===== config.mk =====
export PLATFORM = ihp-sg13g2
export DESIGN_NAME = itof_converter_pipe_flat
export DESIGN_NICKNAME = d
export VERILOG_FILES = /design/src/rtl/itof_converter_pipe_if.sv /design/src/rtl/itof_converter_pipe.sv /design/src/flat_wrapper.sv
export SDC_FILE = /design/constraint.sdc
export NUM_CORES = 1
export LEC_CHECK = 0
export BUFFER_PORTS_ARGS = -buffer_cell sg13g2_buf_4
export CELL_PAD_IN_SITES_DETAIL_PLACEMENT = 1
export CELL_PAD_IN_SITES_GLOBAL_PLACEMENT = 1
export CORE_ASPECT_RATIO = 1.25
export CORE_MARGIN = 20
export CORE_UTILIZATION = 51
export DETAILED_ROUTE_END_ITERATION = 16
export MAX_ROUTING_LAYER = Metal4
export PLACE_DENSITY_LB_ADDON = 0.1
export SLEW_MARGIN = 0
export SYNTH_ARGS = -nofsm -noshare
export SYNTH_HDL_FRONTEND = slang
export SYNTH_SLANG_ARGS = --single-unit
export TNS_END_PERCENT = 1

===== constraint.sdc =====
create_clock -name clk -period 9.2 [get_ports clk]
set_input_delay 0.46 -clock clk [delete_from_list [all_inputs] [get_ports clk]]
set_output_delay 0.46 -clock clk [all_outputs]
set_load 0.03 [all_outputs]

===== src/rtl/itof_converter_pipe_if.sv =====
// Valid/ready bus of the pipelined integer-to-float converter.
// The master side offers operations and takes results; the slave side is the converter.
interface itof_converter_pipe_if #(
  parameter int INT_WIDTH = 32,
  parameter int EXP_WIDTH = 8,
  parameter int MAN_WIDTH = 23
);
  logic                           valid_in;
  logic                           ready_out;
  logic                           valid_out;
  logic                           ready_in;
  logic [4:0]                     op;
  logic [2:0]                     rm;
  logic [INT_WIDTH-1:0]           int_in;
  logic [EXP_WIDTH+MAN_WIDTH:0]   float_out;
  logic                           NX;

  modport master (
    output valid_in, op, rm, int_in, ready_in,
    input  ready_out, valid_out, float_out, NX
  );

  modport slave (
    input  valid_in, op, rm, int_in, ready_in,
    output ready_out, valid_out, float_out, NX
  );
endinterface


===== src/rtl/itof_converter_pipe.sv =====
// Two-stage elastic integer-to-float converter (signed/unsigned, five RISC-V rounding modes).
// Optional synchronous pipeline flush port is enabled by defining ITOF_FLUSH_EN.
module itof_converter_pipe #(
  parameter int INT_WIDTH = 32,
  parameter int EXP_WIDTH = 8,
  parameter int MAN_WIDTH = 23
) (
  input  logic clk,
  input  logic reset,
`ifdef ITOF_FLUSH_EN
  input  logic flush,
`endif
  itof_converter_pipe_if.slave bus
);

  localparam logic [4:0] FPU_OP_CVTIF = 5'h0C;
  localparam logic [4:0] FPU_OP_CVTUF = 5'h0D;

  localparam int LZW       = $clog2(INT_WIDTH + 1);
  localparam int EXT_WIDTH = INT_WIDTH - 1 + MAN_WIDTH + 2;
  localparam int BIAS      = (1 << (EXP_WIDTH - 1)) - 1;
  localparam logic [EXP_WIDTH-1:0] EXP_TOP = EXP_WIDTH'(BIAS + INT_WIDTH - 1);

  typedef enum logic [2:0] {
    RM_RNE = 3'b000,
    RM_RTZ = 3'b001,
    RM_RDN = 3'b010,
    RM_RUP = 3'b011,
    RM_RMM = 3'b100
  } rm_e;

  logic                 flush_req;
  logic                 op_ok;
  logic                 s2_adv;
  logic                 accept;

  logic                 in_sgn;
  logic [INT_WIDTH-1:0] in_mag;
  rm_e                  in_rm;

  logic                 s1_valid;
  logic                 s1_sgn;
  logic [INT_WIDTH-1:0] s1_mag;
  rm_e                  s1_rm;

  logic [LZW-1:0]                 lz;
  logic [INT_WIDTH-2:0]           norm_frac;
  logic [EXT_WIDTH-1:0]           ext;
  logic [MAN_WIDTH-1:0]           mant;
  logic                           rbit;
  logic                           sticky;
  logic                           inc;
  logic [MAN_WIDTH:0]             man_sum;
  logic [EXP_WIDTH-1:0]           exp_val;
  logic [EXP_WIDTH+MAN_WIDTH:0]   res_f;
  logic                           res_nx;

`ifdef ITOF_FLUSH_EN
  assign flush_req = flush;
`else
  assign flush_req = 1'b0;
`endif

  function automatic logic [LZW-1:0] count_lz(input logic [INT_WIDTH-1:0] v);
    logic [LZW-1:0] n;
    logic           found;
    n     = '0;
    found = 1'b0;
    for (int i = INT_WIDTH - 1; i >= 0; i--) begin
      if (!found) begin
        if (v[i]) found = 1'b1;
        else      n = n + LZW'(1);
      end
    end
    return n;
  endfunction

  assign op_ok         = (bus.op == FPU_OP_CVTIF) || (bus.op == FPU_OP_CVTUF);
  assign s2_adv        = !bus.valid_out || bus.ready_in;
  assign bus.ready_out = (!s1_valid || s2_adv) && op_ok && !flush_req;
  assign accept        = bus.valid_in && bus.ready_out;

  // The most negative signed operand negates to itself, which is exactly its magnitude as unsigned.
  always_comb begin
    in_sgn = bus.int_in[INT_WIDTH-1] && (bus.op == FPU_OP_CVTIF);
    in_mag = in_sgn ? -bus.int_in : bus.int_in;
    in_rm  = (bus.rm > 3'd4) ? RM_RNE : rm_e'(bus.rm);
  end

  always_ff @(posedge clk or posedge reset) begin
    if (reset) begin
      s1_valid <= 1'b0;
      s1_sgn   <= 1'b0;
      s1_mag   <= '0;
      s1_rm    <= RM_RNE;
    end else if (flush_req) begin
      s1_valid <= 1'b0;
    end else if (accept) begin
      s1_valid <= 1'b1;
      s1_sgn   <= in_sgn;
      s1_mag   <= in_mag;
      s1_rm    <= in_rm;
    end else if (s2_adv) begin
      s1_valid <= 1'b0;
    end
  end

  // The leading one is implicit, so only the bits below it are normalised; zero padding on the
  // right makes narrow integers into wide mantissas fall out with no round or sticky bits.
  always_comb begin
    lz        = count_lz(s1_mag);
    norm_frac = s1_mag[INT_WIDTH-2:0] << lz;
    ext       = {norm_frac, {(MAN_WIDTH + 2){1'b0}}};
    mant      = ext[EXT_WIDTH-1 -: MAN_WIDTH];
    rbit      = ext[EXT_WIDTH-1-MAN_WIDTH];
    sticky    = |ext[EXT_WIDTH-2-MAN_WIDTH:0];

    case (s1_rm)
      RM_RTZ:  inc = 1'b0;
      RM_RDN:  inc = s1_sgn && (rbit || sticky);
      RM_RUP:  inc = !s1_sgn && (rbit || sticky);
      RM_RMM:  inc = rbit;
      default: inc = rbit && (sticky || mant[0]);
    endcase

    man_sum = {1'b0, mant} + {{MAN_WIDTH{1'b0}}, inc};
    exp_val = EXP_TOP - EXP_WIDTH'(lz) + {{(EXP_WIDTH - 1){1'b0}}, man_sum[MAN_WIDTH]};

    if (s1_mag == '0) begin
      res_f  = '0;
      res_nx = 1'b0;
    end else begin
      res_f  = {s1_sgn, exp_val, man_sum[MAN_WIDTH-1:0]};
      res_nx = rbit || sticky;
    end
  end

  always_ff @(posedge clk or posedge reset) begin
    if (reset) begin
      bus.valid_out <= 1'b0;
      bus.float_out <= '0;
      bus.NX        <= 1'b0;
    end else if (flush_req) begin
      bus.valid_out <= 1'b0;
    end else if (s2_adv) begin
      bus.valid_out <= s1_valid;
      if (s1_valid) begin
        bus.float_out <= res_f;
        bus.NX        <= res_nx;
      end
    end
  end

endmodule


===== src/flat_wrapper.sv =====
// flat-port wrapper written by rule: the top's interface ports become plain ports
module itof_converter_pipe_flat 
#(
  parameter int INT_WIDTH = 32,
  parameter int EXP_WIDTH = 8,
  parameter int MAN_WIDTH = 23
)
  (clk, reset, bus_valid_in, bus_op, bus_rm, bus_int_in, bus_ready_in, bus_ready_out, bus_valid_out, bus_float_out, bus_NX);
  itof_converter_pipe_if #(.INT_WIDTH(INT_WIDTH), .EXP_WIDTH(EXP_WIDTH), .MAN_WIDTH(MAN_WIDTH)) bus_i ();
  input  logic clk;
  input  logic reset;
  input wire logic [$bits(bus_i.valid_in)-1:0] bus_valid_in;
  input wire logic [$bits(bus_i.op)-1:0] bus_op;
  input wire logic [$bits(bus_i.rm)-1:0] bus_rm;
  input wire logic [$bits(bus_i.int_in)-1:0] bus_int_in;
  input wire logic [$bits(bus_i.ready_in)-1:0] bus_ready_in;
  output wire logic [$bits(bus_i.ready_out)-1:0] bus_ready_out;
  output wire logic [$bits(bus_i.valid_out)-1:0] bus_valid_out;
  output wire logic [$bits(bus_i.float_out)-1:0] bus_float_out;
  output wire logic [$bits(bus_i.NX)-1:0] bus_NX;
  assign bus_i.valid_in = bus_valid_in;
  assign bus_i.op = bus_op;
  assign bus_i.rm = bus_rm;
  assign bus_i.int_in = bus_int_in;
  assign bus_i.ready_in = bus_ready_in;
  assign bus_ready_out = bus_i.ready_out;
  assign bus_valid_out = bus_i.valid_out;
  assign bus_float_out = bus_i.float_out;
  assign bus_NX = bus_i.NX;
  itof_converter_pipe #(.INT_WIDTH(INT_WIDTH), .EXP_WIDTH(EXP_WIDTH), .MAN_WIDTH(MAN_WIDTH)) u_core (.clk(clk), .reset(reset), .bus(bus_i));
endmodule

===== ihp-sg13g2_excerpts/config.mk =====
# Excerpt of ihp-sg13g2/config.mk
# A value set with ?= is a default, which the design's own settings replace.
export DONT_USE_CELLS += \
sg13g2_lgcp_1 \
sg13g2_sighold \
sg13g2_slgcp_1 \
sg13g2_dfrbp_2
export MIN_ROUTING_LAYER    ?= Metal2
export MAX_ROUTING_LAYER    ?= Metal5

===== ihp-sg13g2_excerpts/tech.lef =====
# Excerpt of ihp-sg13g2/lef/sg13g2_tech.lef
LAYER Metal1
  TYPE ROUTING ;
  DIRECTION HORIZONTAL ;
  PITCH 0.42 ;
  WIDTH 0.16 ;
END Metal1
LAYER Metal2
  TYPE ROUTING ;
  DIRECTION VERTICAL ;
  PITCH 0.48 ;
  WIDTH 0.20 ;
END Metal2
LAYER Metal3
  TYPE ROUTING ;
  DIRECTION HORIZONTAL ;
  PITCH 0.42 ;
  WIDTH 0.20 ;
END Metal3
LAYER Metal4
  TYPE ROUTING ;
  DIRECTION VERTICAL ;
  PITCH 0.48 ;
  WIDTH 0.20 ;
END Metal4
LAYER Metal5
  TYPE ROUTING ;
  DIRECTION HORIZONTAL ;
  PITCH 0.42 ;
  WIDTH 0.20 ;
END Metal5
# Excerpt of ihp-sg13g2/lef/sg13g2_stdcell.lef
SITE CoreSite
  CLASS CORE ;
  SIZE 0.48 BY 3.78 ;
END CoreSite

===== ihp-sg13g2_excerpts/setRC.tcl =====
# Excerpt of ihp-sg13g2/setRC.tcl
# kohm/um and pF/um, for estimates until the routed wires are extracted.
set_layer_rc -layer Metal2 -resistance 2.53519E-03 -capacitance 1.69121E-04
set_layer_rc -layer Metal3 -resistance 1.54329E-03 -capacitance 1.82832E-04
set_layer_rc -layer Metal4 -resistance 6.31424E-04 -capacitance 1.66454E-04
set_layer_rc -layer Metal5 -resistance 6.84051E-04 -capacitance 8.57431E-05
set_wire_rc -signal -resistance 2.07259E-03 -capacitance 1.73072E-04
set_wire_rc -clock -resistance 2.48603E-03 -capacitance 1.44812E-04

===== ihp-sg13g2_excerpts/cells.lib =====
/* Parts of the Liberty data used for synthesis and timing (excerpt, values as in the source).
   Cells: for some kinds of gate, the type with the most instances after synthesis of run 1. Some
   cells of the worst setup path after layout of run 1 are included. Delay tables are given for some
   arcs of that path, cut to the rows and columns near its slews and loads. Where several tables fit
   an arc's edges, the slowest sets its delay; tables that set no delay on this path are left out.
   Further tables are examples, with their first few index points only. Everything else is left out.
   */
/* ihp-sg13g2/lib/sg13g2_stdcell_typ_1p20V_25C.lib */
library (sg13g2_stdcell_typ_1p20V_25C) {
  delay_model : table_lookup;
  capacitive_load_unit (1,pf);
  leakage_power_unit : "1pW";
  time_unit : "1ns";
  voltage_unit : "1V";
  nom_temperature : 25;
  nom_voltage : 1.2;
  operating_conditions (sg13g2_stdcell_typ_1p20V_25C) {
    process : 1;
    temperature : 25;
    voltage : 1.2;
  }
  power_lut_template (POWER_7x7ds1) {
    variable_1 : input_transition_time;
    variable_2 : total_output_net_capacitance;
  }
  lu_table_template (TIMING_DELAY_7x7ds1) {
    variable_1 : input_net_transition;
    variable_2 : total_output_net_capacitance;
  }
  cell (sg13g2_a21o_1) {
    area : 12.7008;
    pin (X) {
      direction : "output";
      function : "((A1*A2)+B1)";
      max_capacitance : 0.3;
      timing () {
        related_pin : "A1";
        timing_sense : positive_unate;
        timing_type : combinational;
        when : "!B1";
        cell_rise (TIMING_DELAY_7x7ds1) {
          index_1 ("0.3294, 0.6408");
          index_2 ("0.001, 0.0234");
          values ( \
            "0.179515, 0.252822", \
            "0.23237, 0.310828" \
          );
        }
      }
    }
    pin (A1) {
      direction : "input";
      capacitance : 0.00271758;
      rise_capacitance : 0.00270998;
      fall_capacitance : 0.00272519;
    }
    pin (A2) {
      direction : "input";
      capacitance : 0.00280734;
      rise_capacitance : 0.00285139;
      fall_capacitance : 0.00276328;
    }
    pin (B1) {
      direction : "input";
      capacitance : 0.00263163;
      rise_capacitance : 0.00269596;
      fall_capacitance : 0.00256731;
    }
  }
  cell (sg13g2_buf_1) {
    area : 7.2576;
    pin (X) {
      direction : "output";
      function : "A";
      max_capacitance : 0.3;
      timing () {
        related_pin : "A";
        timing_sense : positive_unate;
        timing_type : combinational;
        cell_rise (TIMING_DELAY_7x7ds1) {
          index_1 ("0.0186, 0.0966, 0.174");
          index_2 ("0.0234, 0.039, 0.0648");
          values ( \
            "0.115315, 0.158891, 0.230819", \
            "0.149228, 0.192875, 0.26469", \
            "0.170779, 0.214343, 0.286279" \
          );
        }
      }
    }
    pin (A) {
      direction : "input";
      capacitance : 0.00226339;
      rise_capacitance : 0.00229273;
      fall_capacitance : 0.00223405;
    }
  }
  cell (sg13g2_dfrbpq_1) {
    area : 48.9888;
    pin (Q) {
      direction : "output";
      function : "IQ";
      max_capacitance : 0.3;
      timing () {
        related_pin : "CLK";
        timing_sense : non_unate;
        timing_type : rising_edge;
        cell_rise (TIMING_DELAY_7x7ds1) {
          index_1 ("0.0186, 0.0966");
          index_2 ("0.001, 0.0234, 0.039");
          values ( \
            "0.156312, 0.221556, 0.264872", \
            "0.193883, 0.259702, 0.303134" \
          );
        }
      }
    }
    pin (CLK) {
      direction : "input";
      capacitance : 0.00276968;
      rise_capacitance : 0.00296935;
      fall_capacitance : 0.00253673;
    }
    pin (D) {
      direction : "input";
      capacitance : 0.00141962;
      rise_capacitance : 0.00140953;
      fall_capacitance : 0.00142972;
    }
    pin (RESET_B) {
      direction : "input";
      capacitance : 0.00508666;
      rise_capacitance : 0.00509659;
      fall_capacitance : 0.00507838;
    }
    ff (IQ,IQN) {
      clear : "RESET_B'";
      clocked_on : "CLK";
      next_state : "D";
    }
  }
  cell (sg13g2_nand2_1) {
    area : 7.2576;
    cell_leakage_power : 81.2456;
    pin (Y) {
      direction : "output";
      function : "!(A*B)";
      max_capacitance : 0.3;
    }
    pin (A) {
      direction : "input";
      capacitance : 0.00288593;
      rise_capacitance : 0.00292764;
      fall_capacitance : 0.00284422;
    }
    pin (B) {
      direction : "input";
      capacitance : 0.00297812;
      rise_capacitance : 0.00309603;
      fall_capacitance : 0.0028602;
    }
  }
  cell (sg13g2_nand3b_1) {
    area : 12.7008;
    pin (Y) {
      direction : "output";
      function : "!(!A_N*B*C)";
      max_capacitance : 0.3;
      timing () {
        related_pin : "C";
        timing_sense : negative_unate;
        timing_type : combinational;
        cell_fall (TIMING_DELAY_7x7ds1) {
          index_1 ("0.0186, 0.0966");
          index_2 ("0.001, 0.0234, 0.039");
          values ( \
            "0.0602347, 0.196311, 0.289526", \
            "0.0852217, 0.226951, 0.320666" \
          );
        }
      }
    }
    pin (A_N) {
      direction : "input";
      capacitance : 0.00222256;
      rise_capacitance : 0.00225252;
      fall_capacitance : 0.00219259;
    }
    pin (B) {
      direction : "input";
      capacitance : 0.00297309;
      rise_capacitance : 0.00307879;
      fall_capacitance : 0.00286738;
    }
    pin (C) {
      direction : "input";
      capacitance : 0.00298984;
      rise_capacitance : 0.00311115;
      fall_capacitance : 0.00286853;
    }
  }
  cell (sg13g2_nor2_1) {
    area : 7.2576;
    cell_leakage_power : 82.9235;
    pin (Y) {
      direction : "output";
      function : "!(A+B)";
      max_capacitance : 0.3;
    }
    pin (A) {
      direction : "input";
      capacitance : 0.00304068;
      rise_capacitance : 0.00301218;
      fall_capacitance : 0.00306918;
    }
    pin (B) {
      direction : "input";
      capacitance : 0.00291906;
      rise_capacitance : 0.00299277;
      fall_capacitance : 0.00284534;
    }
  }
  cell (sg13g2_nor3_1) {
    area : 9.072;
    pin (Y) {
      direction : "output";
      function : "!(A+B+C)";
      max_capacitance : 0.3;
      timing () {
        related_pin : "A";
        timing_sense : negative_unate;
        timing_type : combinational;
        cell_rise (TIMING_DELAY_7x7ds1) {
          index_1 ("0.0186, 0.0966");
          index_2 ("0.001, 0.0234");
          values ( \
            "0.0767666, 0.275602", \
            "0.10234, 0.302984" \
          );
        }
      }
    }
    pin (A) {
      direction : "input";
      capacitance : 0.00301098;
      rise_capacitance : 0.00297013;
      fall_capacitance : 0.00305182;
    }
    pin (B) {
      direction : "input";
      capacitance : 0.00302226;
      rise_capacitance : 0.00301265;
      fall_capacitance : 0.00303188;
    }
    pin (C) {
      direction : "input";
      capacitance : 0.00289876;
      rise_capacitance : 0.00297618;
      fall_capacitance : 0.00282134;
    }
  }
  cell (sg13g2_o21ai_1) {
    area : 9.072;
    cell_leakage_power : 126.64;
    pin (Y) {
      direction : "output";
      function : "!((A1+A2)*B1)";
      max_capacitance : 0.3;
      timing () {
        related_pin : "A2";
        timing_sense : negative_unate;
        timing_type : combinational;
        cell_rise (TIMING_DELAY_7x7ds1) {
          index_1 ("0.0186, 0.0966, 0.174");
          index_2 ("0.001, 0.0234, 0.039");
          values ( \
            "0.0584838, 0.216364, 0.323736", \
            "0.0878974, 0.251992, 0.359716", \
            "0.108542, 0.286795, 0.394957" \
          );
        }
      }
      internal_power () {
        related_pin : "B1";
        rise_power (POWER_7x7ds1) {
          index_1 ("0.0186, 0.0966, 0.174");
          index_2 ("0.001, 0.0234, 0.039");
          values ( \
            "0.00172614, 0.00224959, 0.00224182", \
            "0.00156982, 0.00200902, 0.00204874", \
            "0.00172095, 0.00186158, 0.00200056" \
          );
        }
      }
    }
    pin (A1) {
      direction : "input";
      capacitance : 0.00337155;
      rise_capacitance : 0.00346418;
      fall_capacitance : 0.00327892;
    }
    pin (A2) {
      direction : "input";
      capacitance : 0.0033406;
      rise_capacitance : 0.00352754;
      fall_capacitance : 0.00315366;
    }
    pin (B1) {
      direction : "input";
      capacitance : 0.00320963;
      rise_capacitance : 0.00329962;
      fall_capacitance : 0.00311964;
    }
  }
  cell (sg13g2_xnor2_1) {
    area : 14.5152;
    pin (Y) {
      direction : "output";
      function : "!(A^B)";
      max_capacitance : 0.3;
      timing () {
        related_pin : "A";
        timing_sense : non_unate;
        timing_type : combinational;
        cell_fall (TIMING_DELAY_7x7ds1) {
          index_1 ("0.0966, 0.174");
          index_2 ("0.001, 0.0234");
          values ( \
            "0.0771565, 0.180533", \
            "0.0959418, 0.212407" \
          );
        }
      }
    }
    pin (A) {
      direction : "input";
      capacitance : 0.00562179;
      rise_capacitance : 0.00565498;
      fall_capacitance : 0.0055886;
    }
    pin (B) {
      direction : "input";
      capacitance : 0.00508831;
      rise_capacitance : 0.00510961;
      fall_capacitance : 0.00506701;
    }
  }
}

---- Use of the excerpt's cells after synthesis of run 1 ----
instances and area
  cell                           number  area of all instances (sq um)
  nand2_1                        140     1,016.1
  o21ai_1                        130     1,179.4
  nor2_1                         76      551.6
  dfrbpq_1                       70      3,429.2
  buf_1                          60      435.5
  xnor2_1                        30      435.5
  nor3_1                         30      272.2
  a21o_1                         27      342.9
  nand3b_1                       14      177.8
  types not in the excerpt (29)  419     5,035.9
  all cells                      996     12,875.9

---- Worst setup path after layout of run 1, arc by arc ----
Loads are pin plus wire capacitance. Wire resistance can move a delay away from a plain table lookup.
launch
  path type ............................... reg2reg
  clock arrival at the launching flip-flop .. 0.3045 ns
arc by arc
  cell              pins      edges         input wire delay (ns)  input slew (ns)  load capacitance (pF)  cell delay (ns)  arrival at the output (ns)
  dfrbpq_1          CLK to Q  rise to rise  0.0000                 0.0279           0.0092                 0.1847           0.4892
  buf_1             A to X    rise to rise  0.0000                 0.0470           0.0398                 0.1728           0.6621
  nor2_1            B to Y    rise to fall  0.0010                 0.1671           0.0048                 0.0701           0.7331
  a221oi_1          B2 to Y   fall to rise  0.0000                 0.0505           0.0438                 0.4981           1.2312
  a21oi_1           B1 to Y   rise to fall  0.0010                 0.5910           0.0264                 0.2844           1.5167
  mux2_1            S to X    fall to fall  0.0002                 0.2105           0.0241                 0.2383           1.7552
  o21ai_1           A1 to Y   fall to rise  0.0003                 0.0923           0.0154                 0.1967           1.9523
  xnor2_1           B to Y    rise to rise  0.0001                 0.1858           0.0372                 0.3358           2.2882
  a21o_1            A1 to X   rise to rise  0.0004                 0.3324           0.0138                 0.2219           2.5104
  buf_1             A to X    rise to rise  0.0001                 0.0733           0.0317                 0.1620           2.6726
  nand4_1           C to Y    rise to fall  0.0003                 0.1349           0.0084                 0.1753           2.8482
  o21ai_1           A1 to Y   fall to rise  0.0000                 0.1363           0.0323                 0.3317           3.1800
  [... 2 more ...]  -         -             -                      -                -                      -                -
  buf_1             A to X    fall to fall  0.0003                 0.1264           0.0345                 0.1749           3.7629
  buf_1             A to X    fall to fall  0.0002                 0.1128           0.0333                 0.1686           3.9317
  o21ai_1           B1 to Y   fall to rise  0.0003                 0.1090           0.0048                 0.0693           4.0013
  o21ai_1           A2 to Y   rise to fall  0.0000                 0.0967           0.0237                 0.1698           4.1711
  nor3_2            C to Y    fall to rise  0.0005                 0.1515           0.0054                 0.1012           4.2727
  nand3b_1          C to Y    rise to fall  0.0001                 0.0920           0.0096                 0.1379           4.4107
  or4_1             C to X    fall to fall  0.0001                 0.1129           0.0198                 0.2694           4.6802
  buf_1             A to X    fall to fall  0.0000                 0.0995           0.0286                 0.1544           4.8346
  buf_1             A to X    fall to fall  0.0001                 0.0946           0.0279                 0.1511           4.9858
  nor3_1            A to Y    fall to rise  0.0004                 0.0928           0.0065                 0.1505           5.1367
  xnor2_1           A to Y    rise to fall  0.0001                 0.1298           0.0086                 0.1220           5.2587
  o21ai_1           A2 to Y   fall to rise  0.0001                 0.0759           0.0076                 0.1280           5.3868
end of the path
  data arrival time ....................... 5.3869 ns
  data required time ...................... 9.3640 ns
  slack ................................... 3.9771 ns

==> results of run 1 <==
## kinds of logic (layout without fill, tap and decap cells)
logic type	after synthesis	in the layout	share of synthesized area [%]
compound gates	267	267	21.2
xor+xnor	54	54	6.09
buf+inv	148	226	10.3
flops	70	70	26.6
mux	43	43	7.16
simple gates	414	414	28.6
## path summary, 6_finish.rpt
path                                                  to  slack (ns)              start  depth (start not counted)
worst max-delay path            u_core.bus.float_out[13]        3.98  u_core.s1_mag[28]                         25
worst min register to register         u_core.s1_mag[27]        0.29  u_core.s1_mag[27]                          2
worst min-delay path                   u_core.s1_mag[27]        0.29  u_core.s1_mag[27]                          2
max in group asynchronous               u_core.s1_mag[1]        7.71              reset                          6
min in group asynchronous       u_core.bus.float_out[15]        0.51              reset                          2
worst max register to register  u_core.bus.float_out[13]        3.98  u_core.s1_mag[28]                         25
## Yosys cell counts
cell / n / area (um^2)
sg13g2_a21o_1: 27 / 343
sg13g2_a21o_2: 1 / 14.5
sg13g2_a21oi_1: 55 / 499
sg13g2_a21oi_2: 3 / 43.5
sg13g2_a221oi_1: 28 / 406
sg13g2_a22oi_1: 23 / 250
sg13g2_and2_1: 16 / 145
sg13g2_and3_1: 11 / 140
sg13g2_and4_1: 2 / 29.0
sg13g2_buf_1: 60 / 435
sg13g2_buf_16: 2 / 90.7
sg13g2_buf_2: 17 / 154
sg13g2_buf_4: 10 / 145
sg13g2_buf_8: 10 / 236
sg13g2_dfrbpq_1: 70 / 3430
sg13g2_inv_1: 49 / 267
sg13g2_mux2_1: 35 / 635
sg13g2_mux2_2: 1 / 20.0
sg13g2_mux4_1: 7 / 267
sg13g2_nand2_1: 140 / 1020
sg13g2_nand2_2: 2 / 21.8
sg13g2_nand2b_1: 20 / 181
sg13g2_nand3_1: 20 / 181
sg13g2_nand3b_1: 14 / 178
sg13g2_nand4_1: 11 / 120
sg13g2_nor2_1: 76 / 552
sg13g2_nor2_2: 3 / 32.7
sg13g2_nor2b_1: 10 / 90.7
sg13g2_nor3_1: 30 / 272
sg13g2_nor3_2: 3 / 49.0
sg13g2_nor4_1: 15 / 163
sg13g2_nor4_2: 3 / 65.3
sg13g2_o21ai_1: 130 / 1180
sg13g2_or2_1: 17 / 154
sg13g2_or3_1: 10 / 127
sg13g2_or4_1: 11 / 160
sg13g2_xnor2_1: 30 / 435
sg13g2_xor2_1: 24 / 348
## stage by stage
stage               utilization, %  cells  hold WS (ns)  worst slack [ns]
detailed placement            54.7   1047         0.276              4.26
floorplan                        -    996         0.272              5.55
global route                  58.0   1074         0.303              3.62
finish                        58.0   1074         0.288              3.98
CTS                           58.0   1074         0.290              4.08
global placement              54.7   1047         0.275              4.49
## critical path, stage by stage (launching register included)
cell	delay, ns
sg13g2_dfrbpq_1	0.18
sg13g2_buf_1	0.17
sg13g2_nor2_1	0.07
sg13g2_a221oi_1	0.50
sg13g2_a21oi_1	0.28
sg13g2_mux2_1	0.24
sg13g2_o21ai_1	0.20
sg13g2_xnor2_1	0.34
sg13g2_a21o_1	0.22
sg13g2_buf_1	0.16
sg13g2_nand4_1	0.18
sg13g2_o21ai_1	0.33
sg13g2_buf_1	0.24
sg13g2_a21oi_2	0.16
sg13g2_buf_1	0.17
sg13g2_buf_1	0.17
sg13g2_o21ai_1	0.07
sg13g2_o21ai_1	0.17
sg13g2_nor3_2	0.10
sg13g2_nand3b_1	0.14
sg13g2_or4_1	0.27
sg13g2_buf_1	0.15
sg13g2_buf_1	0.15
sg13g2_nor3_1	0.15
sg13g2_xnor2_1	0.12
sg13g2_o21ai_1	0.13
## state kept, by name (all words and copies together) (netlist names)
signal,count
u_core.s1_mag,32
u_core.s1_valid,1
u_core.bus.float_out,31
u_core.s1_sgn,1
u_core.bus.NX,1
u_core.bus.valid_out,1
u_core.s1_rm,3
## area by class of cell
| type | count | area share (%) |
|---|---|---|
| clock buffer | 17 | 5.25 |
| inverter | 49 | 1.87 |
| multi-input combinational | 778 | 56.9 |
| clock inverter | 10 | 0.381 |
| sequential | 70 | 24.0 |
| timing repair buffer | 150 | 11.6 |
## report_power, final
| group | switching (mW) | internal, mW |
|---|---|---|
| clock network | 0.113 | 0.264 |
| registers | 0.0500 | 0.528 |
| logic | 0.576 | 0.359 |
## per-layer routing
metal / vias to the layer above / share of wire (%) / track usage, %
Metal1: 3671 / - / -
Metal3: 416 / 38 / 14.9
Metal2: 3707 / 52 / 32.0
Metal4: 0 / 9.6 / 1.20
Metal5: - / 0 / -
==> results, run 1 <==
- The remaining max-slew budget at the tightest pin is 75.6%.
- The number of max-fanout violations in the final report was 1.
- The layout has 1760 filler cells.
- The final reports fail on max-fanout violations.
- Detailed routing placed a total of 12.9 mm of wire on Metal3.
- For the pin with the worst max-slew slack, the measured transition is 0.611 ns.
- The number of clock sinks is 70.
- The final critical path time including I/O delays and setup is between 5 and 6 ns.
- Summing the sequential cell areas from Yosys gives 26.6% of the chip area.
- The combined area of all synthesized cells is 12900 um^2.
- The number of global-route vias before repair was 7702.
- The reported max-cap violation count is 0.
- In the synthesized netlist, the number of instances is 996.
- The first global-routing pass estimated ~53 mm of wire.
- The number of port buffers is between 70 and 80.
- The overall routed net length is 34.0 mm.
- Wire segments on Metal4 add up to 3.27 mm in the final route.
- The die covers 39600 um^2.
- The tree is rooted in a sg13g2_buf_8.
- Data arrives at the worst endpoint at 5.39 ns.
- The netlist uses 38 different library cells.
- The routed layout has 7794 vias.
- The synthesized area per cell is 12.9 um^2.
- The number of max-slew violations in the final report was 0.
- At the worst endpoint, the required time is 9.36 ns.
- The overall power is roughly 1.9 mW.
- The number of search-and-repair iterations in the first detailed-routing pass is 4.
- The die is 182 um wide.
- The H-tree was split into 4 levels.
- Setup repair after global routing left no endpoint under its margin.
- The clock latency reported for the late side of the worst-skew pair is 0.31 ns.
- The post-cts sizing count is 0.
- The total inserted antenna cells is 0.
- Across the routed clock network, the largest skew measured is 0.00964 ns.
- The clock input transition at the sequential cells of the worst setup and hold paths is 0.03 ns.
- After synthesis the netlist holds a flip-flop and latch count of 70.
- The type of origin of the critical path is a register.
- The core region is ~25000 um^2.
- The number of nets in the final layout is ~1.1k.
- For this block, the initial DRC count from the detailed router was roughly 600.
- Leaving out fill and tap cells, the most frequent cells in the layout are 140 x sg13g2_nand2_1, 130 x sg13g2_o21ai_1, 78 x sg13g2_buf_4, 76 x sg13g2_nor2_1, 72 x sg13g2_buf_1.
- The leakage component of the power is 617 nW.
- The ratio of final minimum period to clock period is 56.8%.
- The post-CTS setup repair buffer count is 0.
- The floorplan has 46 rows.
- The most frequent standard cell in the layout excluding fill and tap cells is sg13g2_nand2_1.
- The number of nets in the synthesized netlist is 1040.
- The initial core utilization is 52.3%.
- The clock tree from TritonCTS is done.
- The total placed instance area is approximately 13000 um^2.
- After detailed routing, the number of vias per cell comes to 7.26.
- The clock buffer count from CTS is 17.
- The total overflow left after global routing is 0.
- The pin count of the biggest net entering global routing is 17.
- The final weighted congestion of routability-driven global placement is around 0.71.
- The ratio of cells with drive above 1 in the final layout is slightly above 10%.
- The detailed router put a total of 17.8 mm of wire on Metal2.
- In the final layout, the multi-input gates occupy 8120 um^2.
- In the routed design, unresolved DRC markers number 0.
- The final number of hold-violating endpoints was 0.
- The area used by sequential logic in the layout is 3430 um^2.
- Setup violations remaining at the end of the flow were counted as 0.
- The post-cts hold buffer count is 0.
- The flow ran to the end, but the final reports show violations.
- The power per cell area is 132 nW/um^2.
- The worst IR drop on VDD is 2.55 mV.
- The fmax is 0.191 GHz.
- The die is 218 um tall.
- The total global-route track usage is ~16%.
- Pin placement for this block handled 79 I/O pins.
- The number of antenna violations at the first check in global routing is 0.
- The number of tap instances is 0.
- In this run the remaining antenna-violating nets after routing total 0.
- The worst setup path is of the reg2reg kind.
- The count of yosys warnings during synthesis is 1.
- The area growth from synthesis to layout is 10.8%.
- The largest fanout on the critical path is 8.
- The kind of path behind the tightest hold check is reg2reg.
- The finished cells cover approximately 14000 um^2.
- The kind of end point of the critical path is a register.
- The HPWL reported at the end of detailed placement is 27.5 mm.
- The number of buffers on the longest clock path is 2.
- Dividing the detail-routed wire length by the instance count gives 31.6 um.
- Setup total negative slack on the finished layout was measured at 0 ns.
No activity file was read; power rests on OpenSTA's default activity.
==> run 2: changes to the inputs <==
- ABC_AREA: unset -> 1
- CORE_UTILIZATION: 51 -> 46
- clock period: 9.2 -> 5.35 ns (I/O delays scaled with it)
==> run 2 against run 1 <==
The run ends with max-fanout violations, negative setup slack unresolved. Clock skew down 0.0016 ns. Clock power up 76%. Flip-flop and latch count unchanged. Cell count up 19%. Critical path depth up 55. Fmax down 30%. Critical endpoint is now u_core.bus.float_out[15]. Largest cell class unchanged.
==> results, run 2 <==
- The chip width was 178 um (was 182 um).
- The minimum setup slack among reg-to-reg paths is -2.09 ns (was 3.98 ns).
- Top library cells by usage in the layout, fill and taps aside: 304 x sg13g2_buf_1, 141 x sg13g2_nand2_1, 96 x sg13g2_inv_1, 90 x sg13g2_a21oi_1, 85 x sg13g2_o21ai_1 (was 140 x sg13g2_nand2_1, 130 x sg13g2_o21ai_1, 78 x sg13g2_buf_4, 76 x sg13g2_nor2_1, 72 x sg13g2_buf_1).
- The number of max-fanout violations in the final report is 1 (unchanged).
- The number of standard cells in the final layout excluding fillers is 1279 (was 1074).
- The combined area of all synthesized cells is 10900 um^2 (was 12900 um^2).
- The start point of the worst hold path is bus_rm[0] (was u_core.s1_mag[27]).
- The residual overflow from global routing is 0 (unchanged).
- The vias per cell was 6.03 (was 7.26).
- The most frequent standard cell in the layout excluding fill and tap cells is sg13g2_buf_1 (was sg13g2_nand2_1).
- The number of port buffers is 78 (unchanged).
- The final critical path time including I/O delays and setup is 7.44 ns (was 5.22 ns).
- The maximum clock skew at final layout is 0.00805 ns (was 0.00964 ns).
- The fraction of synthesized cell area taken by the top area cell type was 31.5% (was 26.6%).
- The kind of end point of the critical path was a register (unchanged).
- The initial core utilization is 47.6% (was 52.3%).
- The worst IR drop on VDD came to 5.64 mV (was 2.55 mV).
- The full die area is 37600 um^2 (was 39600 um^2).
- The design internal power was 1.85 mW (was 1.15 mW).
- The post-cts hold buffer count is 0 (unchanged).
- The ratio of cells with drive above 1 in the final layout is 15.6% (was 10.3%).
- The DRC violation count after routing is 0 (unchanged).
- The flip-flop count of the largest register, all copies and words added is 32 (unchanged).
- The hold path endpoint is u_core.s1_rm[0] (was u_core.s1_mag[27]).
- The startpoint of the most critical register-to-register path was u_core.s1_mag[31] (was u_core.s1_mag[28]).
- The switching share of total power was 34.9% (was 39.1%).
- The number of buffers on the longest clock path came to 2 (unchanged).
- The type of origin of the critical path is a register (unchanged).
- The number of placed instances, taps included was 1220 (was 1047).
- The total inserted antenna cells is 0 (unchanged).
- The register share of total power is 34.6% (was 30.6%).
- The number of tap instances is 0 (unchanged).
- The leakage component of the power is 426 nW (was 617 nW).
- Status: finished, violations left (unchanged).
- The clock input transition at the sequential cells of the worst setup and hold paths is 0.03 ns (about the same).
- The layout overhead on the synthesized area came to 36.0% (was 10.8%).
- The number of nets in the synthesized netlist is 939 (was 1040).
- The cell repeated most along the worst path is sg13g2_nand2_2 (was sg13g2_buf_1).
- The data required time of the worst path is 5.53 ns (was 9.36 ns).
- The remaining max-slew budget at the tightest pin is 87.1% (was 75.6%).
- The wire length the detailed router placed on Metal2 is 19.0 mm (was 17.8 mm).
- The number of cells traversed by the worst register-to-register path was 80 (was 25).
- The total number of vias came to 7714 (was 7794).
- The combinational group share of total power came to 42.0% (was 49.5%).
- The terminus of the critical flop-to-flop path is u_core.bus.float_out[15] (was u_core.bus.float_out[13]).
- The H-tree depth reported by CTS came to 4 (unchanged).
- The power per cell area is 192 nW/um^2 (was 132 nW/um^2).
- Largest registers: u_core.s1_mag (32), u_core.bus.float_out (31), u_core.s1_rm (3) (unchanged).
- The number of nets in the final layout was 1315 (was 1110).
- The arrival time reported for the critical path endpoint is 7.62 ns (was 5.39 ns).
- The wire length on Metal4 was 2.31 mm (was 3.27 mm).
- The die height is 212 um (was 218 um).
- The clock latency reported for the late side of the worst-skew pair is 0.30 ns (was 0.31 ns).
- The proportion of power drawn by the clock network is 23.4% (was 19.9%).
- Unrepaired setup endpoints after global routing: true (was false).
- The kind of path behind the tightest hold check is in2reg (was reg2reg).
- The overall power is 2.84 mW (was 1.89 mW).
- The total net switching power is 989 uW (was 739 uW).
- The count of yosys warnings during synthesis was 1 (unchanged).
- The root buffer cell is sg13g2_buf_8 (unchanged).
- The dominant synthesized flop cell is sg13g2_dfrbpq_1 (unchanged).
- The largest stage delay on the critical path is 0.20 ns (was 0.50 ns).
- The reported max-cap violation count is 0 (unchanged).
- The count of different cell masters after synthesis is 33 (was 38).
- The pin count of the biggest net entering global routing came to 17 (unchanged).
- The final number of hold-violating endpoints is 0 (unchanged).
- The worst-margin pin slew came to 0.323 ns (was 0.611 ns).
- The final weighted congestion of routability-driven global placement is 0.663 (was 0.710).
- Top cells by instance count after synthesis: 147 x sg13g2_nand2_1, 95 x sg13g2_a21oi_1, 87 x sg13g2_inv_1, 86 x sg13g2_nor2_1, 85 x sg13g2_o21ai_1 (was 140 x sg13g2_nand2_1, 130 x sg13g2_o21ai_1, 76 x sg13g2_nor2_1, 70 x sg13g2_dfrbpq_1, 60 x sg13g2_buf_1).
- The count of mapped cells out of synthesis came to 895 (was 996).
- The top register by number of flip-flops is u_core.s1_mag (unchanged).
- Violated checks: max-fanout violations, negative setup slack (was max-fanout violations).
- Leading post-synthesis cells by cell area: sg13g2_dfrbpq_1 32%, sg13g2_nand2_1 9.8%, sg13g2_a21oi_1 7.9% (was sg13g2_dfrbpq_1 27%, sg13g2_o21ai_1 9.2%, sg13g2_nand2_1 7.9%).
- The area inside the core boundary is 22800 um^2 (was 24600 um^2).
- The Metal3 layer wire length in the routed design is 12.1 mm (was 12.9 mm).
- The count of cells along the worst hold path is 3 (was 2).
- The number of max-slew violations in the final report came to 0 (unchanged).
- The clock tree from TritonCTS is done (unchanged).
- The count of state elements after synthesis came to 70 (unchanged).
- The most used standard cell by instance count after synthesis is sg13g2_nand2_1 (unchanged).
- The number of placement rows came to 44 (was 46).
- The number of antenna violations at the first check in global routing came to 0 (unchanged).
- The largest fanout on the critical path is 8 (unchanged).
- The clock buffer count from CTS is 17 (unchanged).
- The cell with the biggest individual delay on the critical path is sg13g2_dfrbpq_2 (was sg13g2_a221oi_1).
- The number of setup violations in the final report was 28 (was 0).
- The number of global-route vias before repair is 7586 (was 7702).
- The post-synthesis cell type with the largest combined area is sg13g2_dfrbpq_1 (unchanged).
- The total global-route track usage is 16.4% (was 15.9%).
- The post-detailed-route count of antenna-violating nets is 0 (unchanged).
- The path type of the worst setup path is reg2reg (unchanged).
- The ratio of final minimum period to clock period is 139% (was 56.8%).
- The worst-case setup margin in the final layout came to -2.09 ns (was 3.98 ns).
- The number of search-and-repair iterations in the first detailed-routing pass is 4 (unchanged).
- The portion of the post-synthesis area used by sequential elements is 31.5% (was 26.6%).
- The synthesized area per cell is 12.1 um^2 (was 12.9 um^2).
- The overall routed net length is 33.5 mm (was 34.0 mm).
- The fmax is 0.134 GHz (was 0.191 GHz).
- The HPWL reported at the end of detailed placement came to 24.1 mm (was 27.5 mm).
- The number of clock sinks was 70 (unchanged).
- The average wire length per cell after detail routing is 26.2 um (was 31.6 um).
- The first-pass GRT wire length is 51.4 mm (was 53.2 mm).
- The number of placed I/O pins was 79 (unchanged).
- The initial detailed-routing violation count is 516 (was 601).
[run 2: worst max-delay path by stage]
stage / depth (start not counted) / startpoint / to / slack (ns)
after floorplan: 75 / u_core.s1_mag[30] / u_core.bus.float_out[25] / -1.12
after global placement: 72 / u_core.s1_mag[31] / u_core.bus.float_out[25] / -0.86
after detailed placement: 70 / u_core.s1_mag[31] / u_core.bus.float_out[25] / -1.75
after CTS: 77 / u_core.s1_mag[31] / u_core.bus.float_out[21] / -1.80
after global routing: 73 / u_core.s1_mag[31] / u_core.bus.float_out[21] / -2.73
final: 80 / u_core.s1_mag[31] / u_core.bus.float_out[15] / -2.09
[run 2: kinds of logic after synthesis]
group	count (synthesis)	share of synthesized area [%]
xor gates and xnor gates	46	6.14
muxes	6	1.00
buffers and inverters	142	10.2
DFF	70	31.5
AOI/OAI and AO/OA	213	18.7
and+or+nand+nor	418	32.4
[run 2: power by group through the flow]
stage | logic [mW] | registers [mW] | clock network, mW
2_1_floorplan | 0.561 | 1.03 | 0
5_1_grt | 1.30 | 0.994 | 0.699
3_3_place_gp | 1.05 | 0.971 | 0
6_report | 1.19 | 0.982 | 0.664
4_1_cts | 1.15 | 0.981 | 0.666
3_5_place_dp | 1.11 | 0.982 | 0
[run 2: repair_timing]
action                     CTS  global route
setup endpoints to repair   28            32
gates resized for setup      7            17
setup buffers               22            10
pin swaps                   12            22
[run 2: routing by layer]
metal	share of wire (%)	vias up	global-route usage [%]
Metal2	57	3653	33.8
Metal5	0	-	-
Metal1	-	3747	-
Metal4	6.9	0	1.00
Metal3	36	314	14.9
[run 2: through the flow]
| stage | utilization (%) | setup WS [ns] | TNS (ns) | hold WS, ns | cell area, um^2 |
|---|---|---|---|---|---|
| after global placement | 59.7 | -0.856 | -13.77 | 0.279 | 13600 |
| after floorplan | - | -1.12 | -17.84 | 0.268 | 10900 |
| after detailed placement | 59.7 | -1.75 | -36.56 | 0.284 | 13600 |
| after global routing | 64.8 | -2.73 | -67.09 | 0.113 | 14800 |
| final | 64.8 | -2.09 | -49.42 | 0.140 | 14800 |
| after CTS | 64.2 | -1.80 | -41.70 | 0.132 | 14600 |
[run 2: cell type report]
type                       count  area, um^2
sequential                    70        3430
clock buffer                  17         749
multi-input combinational    683        6400
timing repair buffer         404        3610
clock inverter                10        54.4
inverter                      95         544
fill                        1804        8040
[run 2: worst max-delay path, delay by kind of cell, from the launching register on]
family          cells  cell delay, ns
xor+xnor            1            0.12
buf+inv            16            1.40
simple gates       54            4.43
flops               1            0.20
compound gates      9            1.15
==> run 3: changes to the inputs <==
- CTS_BUF_LIST: unset -> sg13g2_buf_4 sg13g2_buf_8
==> run 3 against run 2 <==
Critical path type unchanged. Critical path depth is 9 lower. Global-route usage is 1.5 points lower. Largest cell class unchanged. The run still ends with max-fanout violations, negative setup slack unresolved. First-iteration DRC count is 23% higher.
==> results, run 3 (synthesis results as in run 2) <==
- The first-pass GRT wire length is 47.3 mm (was 51.4 mm).
- The leakage component of the power is 427 nW (was 426 nW).
- The proportion of power drawn by the clock network is 15.5% (was 23.4%).
- The number of global-route vias before repair came to 7322 (was 7586).
- The final design area excluding fillers is 14700 um^2 (was 14800 um^2).
- The maximum clock skew at final layout is 0.00805 ns (about the same).
- The minimum setup slack among reg-to-reg paths is -2.41 ns (was -2.09 ns).
- The area inside the core boundary was 22800 um^2 (unchanged).
- The clock buffer count from CTS is 17 (unchanged).
- The number of nets in the final layout is 1342 (was 1315).
- The ratio of cells with drive above 1 in the final layout was 16.4% (was 15.6%).
- The largest fanout on the critical path came to 5 (was 8).
- The register share of total power is 37.4% (was 34.6%).
- The design internal power is 1.65 mW (was 1.85 mW).
- The area used by sequential logic in the layout is 3430 um^2 (about the same).
- The number of filler cells placed in the layout was 1803 (was 1804).
- The kind of path behind the tightest hold check is in2reg (unchanged).
- The clock tree from TritonCTS was done (unchanged).
- The clock input transition at the sequential cells of the worst setup and hold paths came to 0.03 ns (about the same).
- The final cell utilization of the core is 64.3% (was 64.8%).
- The data required time of the worst path came to 5.46 ns (was 5.53 ns).
- Unrepaired setup endpoints after global routing: true (unchanged).
- The worst setup slack before clock tree synthesis is -1.75 ns (unchanged).
- The DRC violation count after routing is 0 (unchanged).
- The arrival time reported for the critical path endpoint was 7.87 ns (was 7.62 ns).
- The cell repeated most along the worst path was sg13g2_buf_1 (was sg13g2_nand2_2).
- The total global-route track usage is 14.9% (was 16.4%).
- Top library cells by usage in the layout, fill and taps aside: 328 x sg13g2_buf_1, 129 x sg13g2_nand2_1, 95 x sg13g2_inv_1, 91 x sg13g2_a21oi_1, 85 x sg13g2_o21ai_1 (was 304 x sg13g2_buf_1, 141 x sg13g2_nand2_1, 96 x sg13g2_inv_1, 90 x sg13g2_a21oi_1, 85 x sg13g2_o21ai_1).
- The most frequent standard cell in the layout excluding fill and tap cells is sg13g2_buf_1 (unchanged).
- The H-tree depth reported by CTS is 4 (unchanged).
- The fmax is 0.129 GHz (was 0.134 GHz).
- The overall power is 2.63 mW (was 2.84 mW).
- The number of antenna violations at the first check in global routing was 0 (unchanged).
- The worst-case hold slack is 0.207 ns (was 0.140 ns).
- The post-detailed-route count of antenna-violating nets is 0 (unchanged).
- The multi-input combinational cell area is 6430 um^2 (was 6400 um^2).
- The number of search-and-repair iterations in the first detailed-routing pass was 4 (unchanged).
- The total net switching power was 972 uW (was 989 uW).
- The residual overflow from global routing is 0 (unchanged).
- The root buffer cell is sg13g2_buf_8 (unchanged).
- The full die area is 37600 um^2 (unchanged).
- The vias per cell is 6.05 (was 6.03).
- The total placed instance area was 13600 um^2 (unchanged).
- The largest stage delay on the critical path came to 0.21 ns (was 0.20 ns).
- The number of placed I/O pins came to 79 (unchanged).
- The number of placement rows is 44 (unchanged).
- The final-layout setup total negative slack is -53.41 ns (was -49.42 ns).
- The switching share of total power came to 37.0% (was 34.9%).
- The number of port buffers is 78 (unchanged).
- Status: finished, violations left (unchanged).
- The total number of vias is 7903 (was 7714).
- The combinational group share of total power was 47.1% (was 42.0%).
- The worst-case setup margin in the final layout is -2.41 ns (was -2.09 ns).
- The final weighted congestion of routability-driven global placement is 0.663 (unchanged).
- The overall routed net length was 34.4 mm (was 33.5 mm).
- The clock latency reported for the late side of the worst-skew pair is 0.24 ns (was 0.30 ns).
- The die height is 212 um (unchanged).
- The type of origin of the critical path is a register (unchanged).
- The number of max-slew violations in the final report is 0 (unchanged).
- The number of max-fanout violations in the final report is 1 (unchanged).
- The total inserted antenna cells came to 0 (unchanged).
- The top register by number of flip-flops is u_core.s1_mag (unchanged).
- The ratio of final minimum period to clock period is 145% (was 139%).
- The number of clock sinks is 70 (unchanged).
- The chip width is 178 um (unchanged).
- The worst-margin pin slew is 0.388 ns (was 0.323 ns).
- The initial detailed-routing violation count came to 636 (was 516).
- The remaining max-slew budget at the tightest pin is 84.5% (was 87.1%).
- The initial core utilization came to 47.6% (unchanged).
- The worst IR drop on VDD came to 7.52 mV (was 5.64 mV).
- The layout overhead on the synthesized area came to 35.0% (was 36.0%).
- The number of tap instances is 0 (unchanged).
- The final number of hold-violating endpoints is 0 (unchanged).
- The number of placed instances, taps included was 1220 (unchanged).
- The power per cell area came to 179 nW/um^2 (was 192 nW/um^2).
- The final critical path time including I/O delays and setup is 7.76 ns (was 7.44 ns).
- The number of buffers on the longest clock path was 2 (unchanged).
- The reported max-cap violation count is 0 (unchanged).
- Largest registers: u_core.s1_mag (32), u_core.bus.float_out (31), u_core.s1_rm (3) (unchanged).
- The path type of the worst setup path is reg2reg (unchanged).
- The flip-flop count of the largest register, all copies and words added was 32 (unchanged).
- The cell with the biggest individual delay on the critical path is sg13g2_dfrbpq_1 (was sg13g2_dfrbpq_2).
- Violated checks: max-fanout violations, negative setup slack (unchanged).
- The number of standard cells in the final layout excluding fillers is 1306 (was 1279).
- The number of setup violations in the final report was 31 (was 28).
- The HPWL reported at the end of detailed placement is 24.1 mm (unchanged).
- The average wire length per cell after detail routing is 26.4 um (was 26.2 um).
- The kind of end point of the critical path is a register (unchanged).
- The pin count of the biggest net entering global routing is 17 (unchanged).
==> run 3: cell count changes in the layout (fill, tap and decap cells not counted), moves of 3 or more <==
cell            delta
sg13g2_buf_1      +24
sg13g2_nand2_1    -12
sg13g2_nand2_2    +12
sg13g2_buf_2       +3
sg13g2_buf_8      +16
sg13g2_buf_16     -16
==> run 3: path summary, 6_finish.rpt <==
path	from	end	cells after the start
setup / recovery	u_core.s1_mag[28]	u_core.bus.float_out[26]	71
hold / removal	bus_rm[0]	u_core.s1_rm[0]	3
setup reg to reg	u_core.s1_mag[28]	u_core.bus.float_out[26]	71
hold reg to reg	u_core.bus.float_out[4]	u_core.bus.float_out[4]	2
max in group asynchronous	reset	u_core.s1_valid	5
min in group asynchronous	reset	u_core.bus.float_out[19]	2
==> run 3: what timing repair did <==
action                     in CTS  in global routing
setup buffers                   6                 54
pin swaps                       9                 52
gates resized for setup         8                 30
setup endpoints to repair      28                 32
cloned                          0                  0
hold buffers                    0                  0
==> run 3: cell type report <==
type	count	area share, %
repair buffers	431	26.0
clock buffers	17	2.73
multi-input cells	683	43.8
inverters	95	3.72
flip-flops and latches	70	23.4
clock inverters	10	0.371
==> run 3: critical path, delay by kind of cell, from the launching register on <==
family,cells,cell delay [ns]
DFF,1,0.21
buffers and inverters,21,1.64
and+or+nand+nor,36,3.83
xor gates and xnor gates,3,0.37
AOI/OAI and AO/OA,11,1.60
==> run 3: power groups by stage <==
stage          registers [mW]  clock network (mW)  logic, mW
3_3_place_gp            0.971                   0       1.05
4_1_cts                 0.978               0.409       1.13
3_5_place_dp            0.982                   0       1.11
5_1_grt                 0.995               0.432       1.34
2_1_floorplan            1.03                   0      0.561
6_report                0.981               0.407       1.24
==> run 3: routing by layer <==
metal | GRT usage, % | routed length (um) | up-vias
Metal1 | - | - | 3806
Metal2 | 30.1 | 19100 | 3698
Metal3 | 14.1 | 12200 | 399
Metal4 | 0.800 | 3120 | 0
Metal5 | - | 0 | -
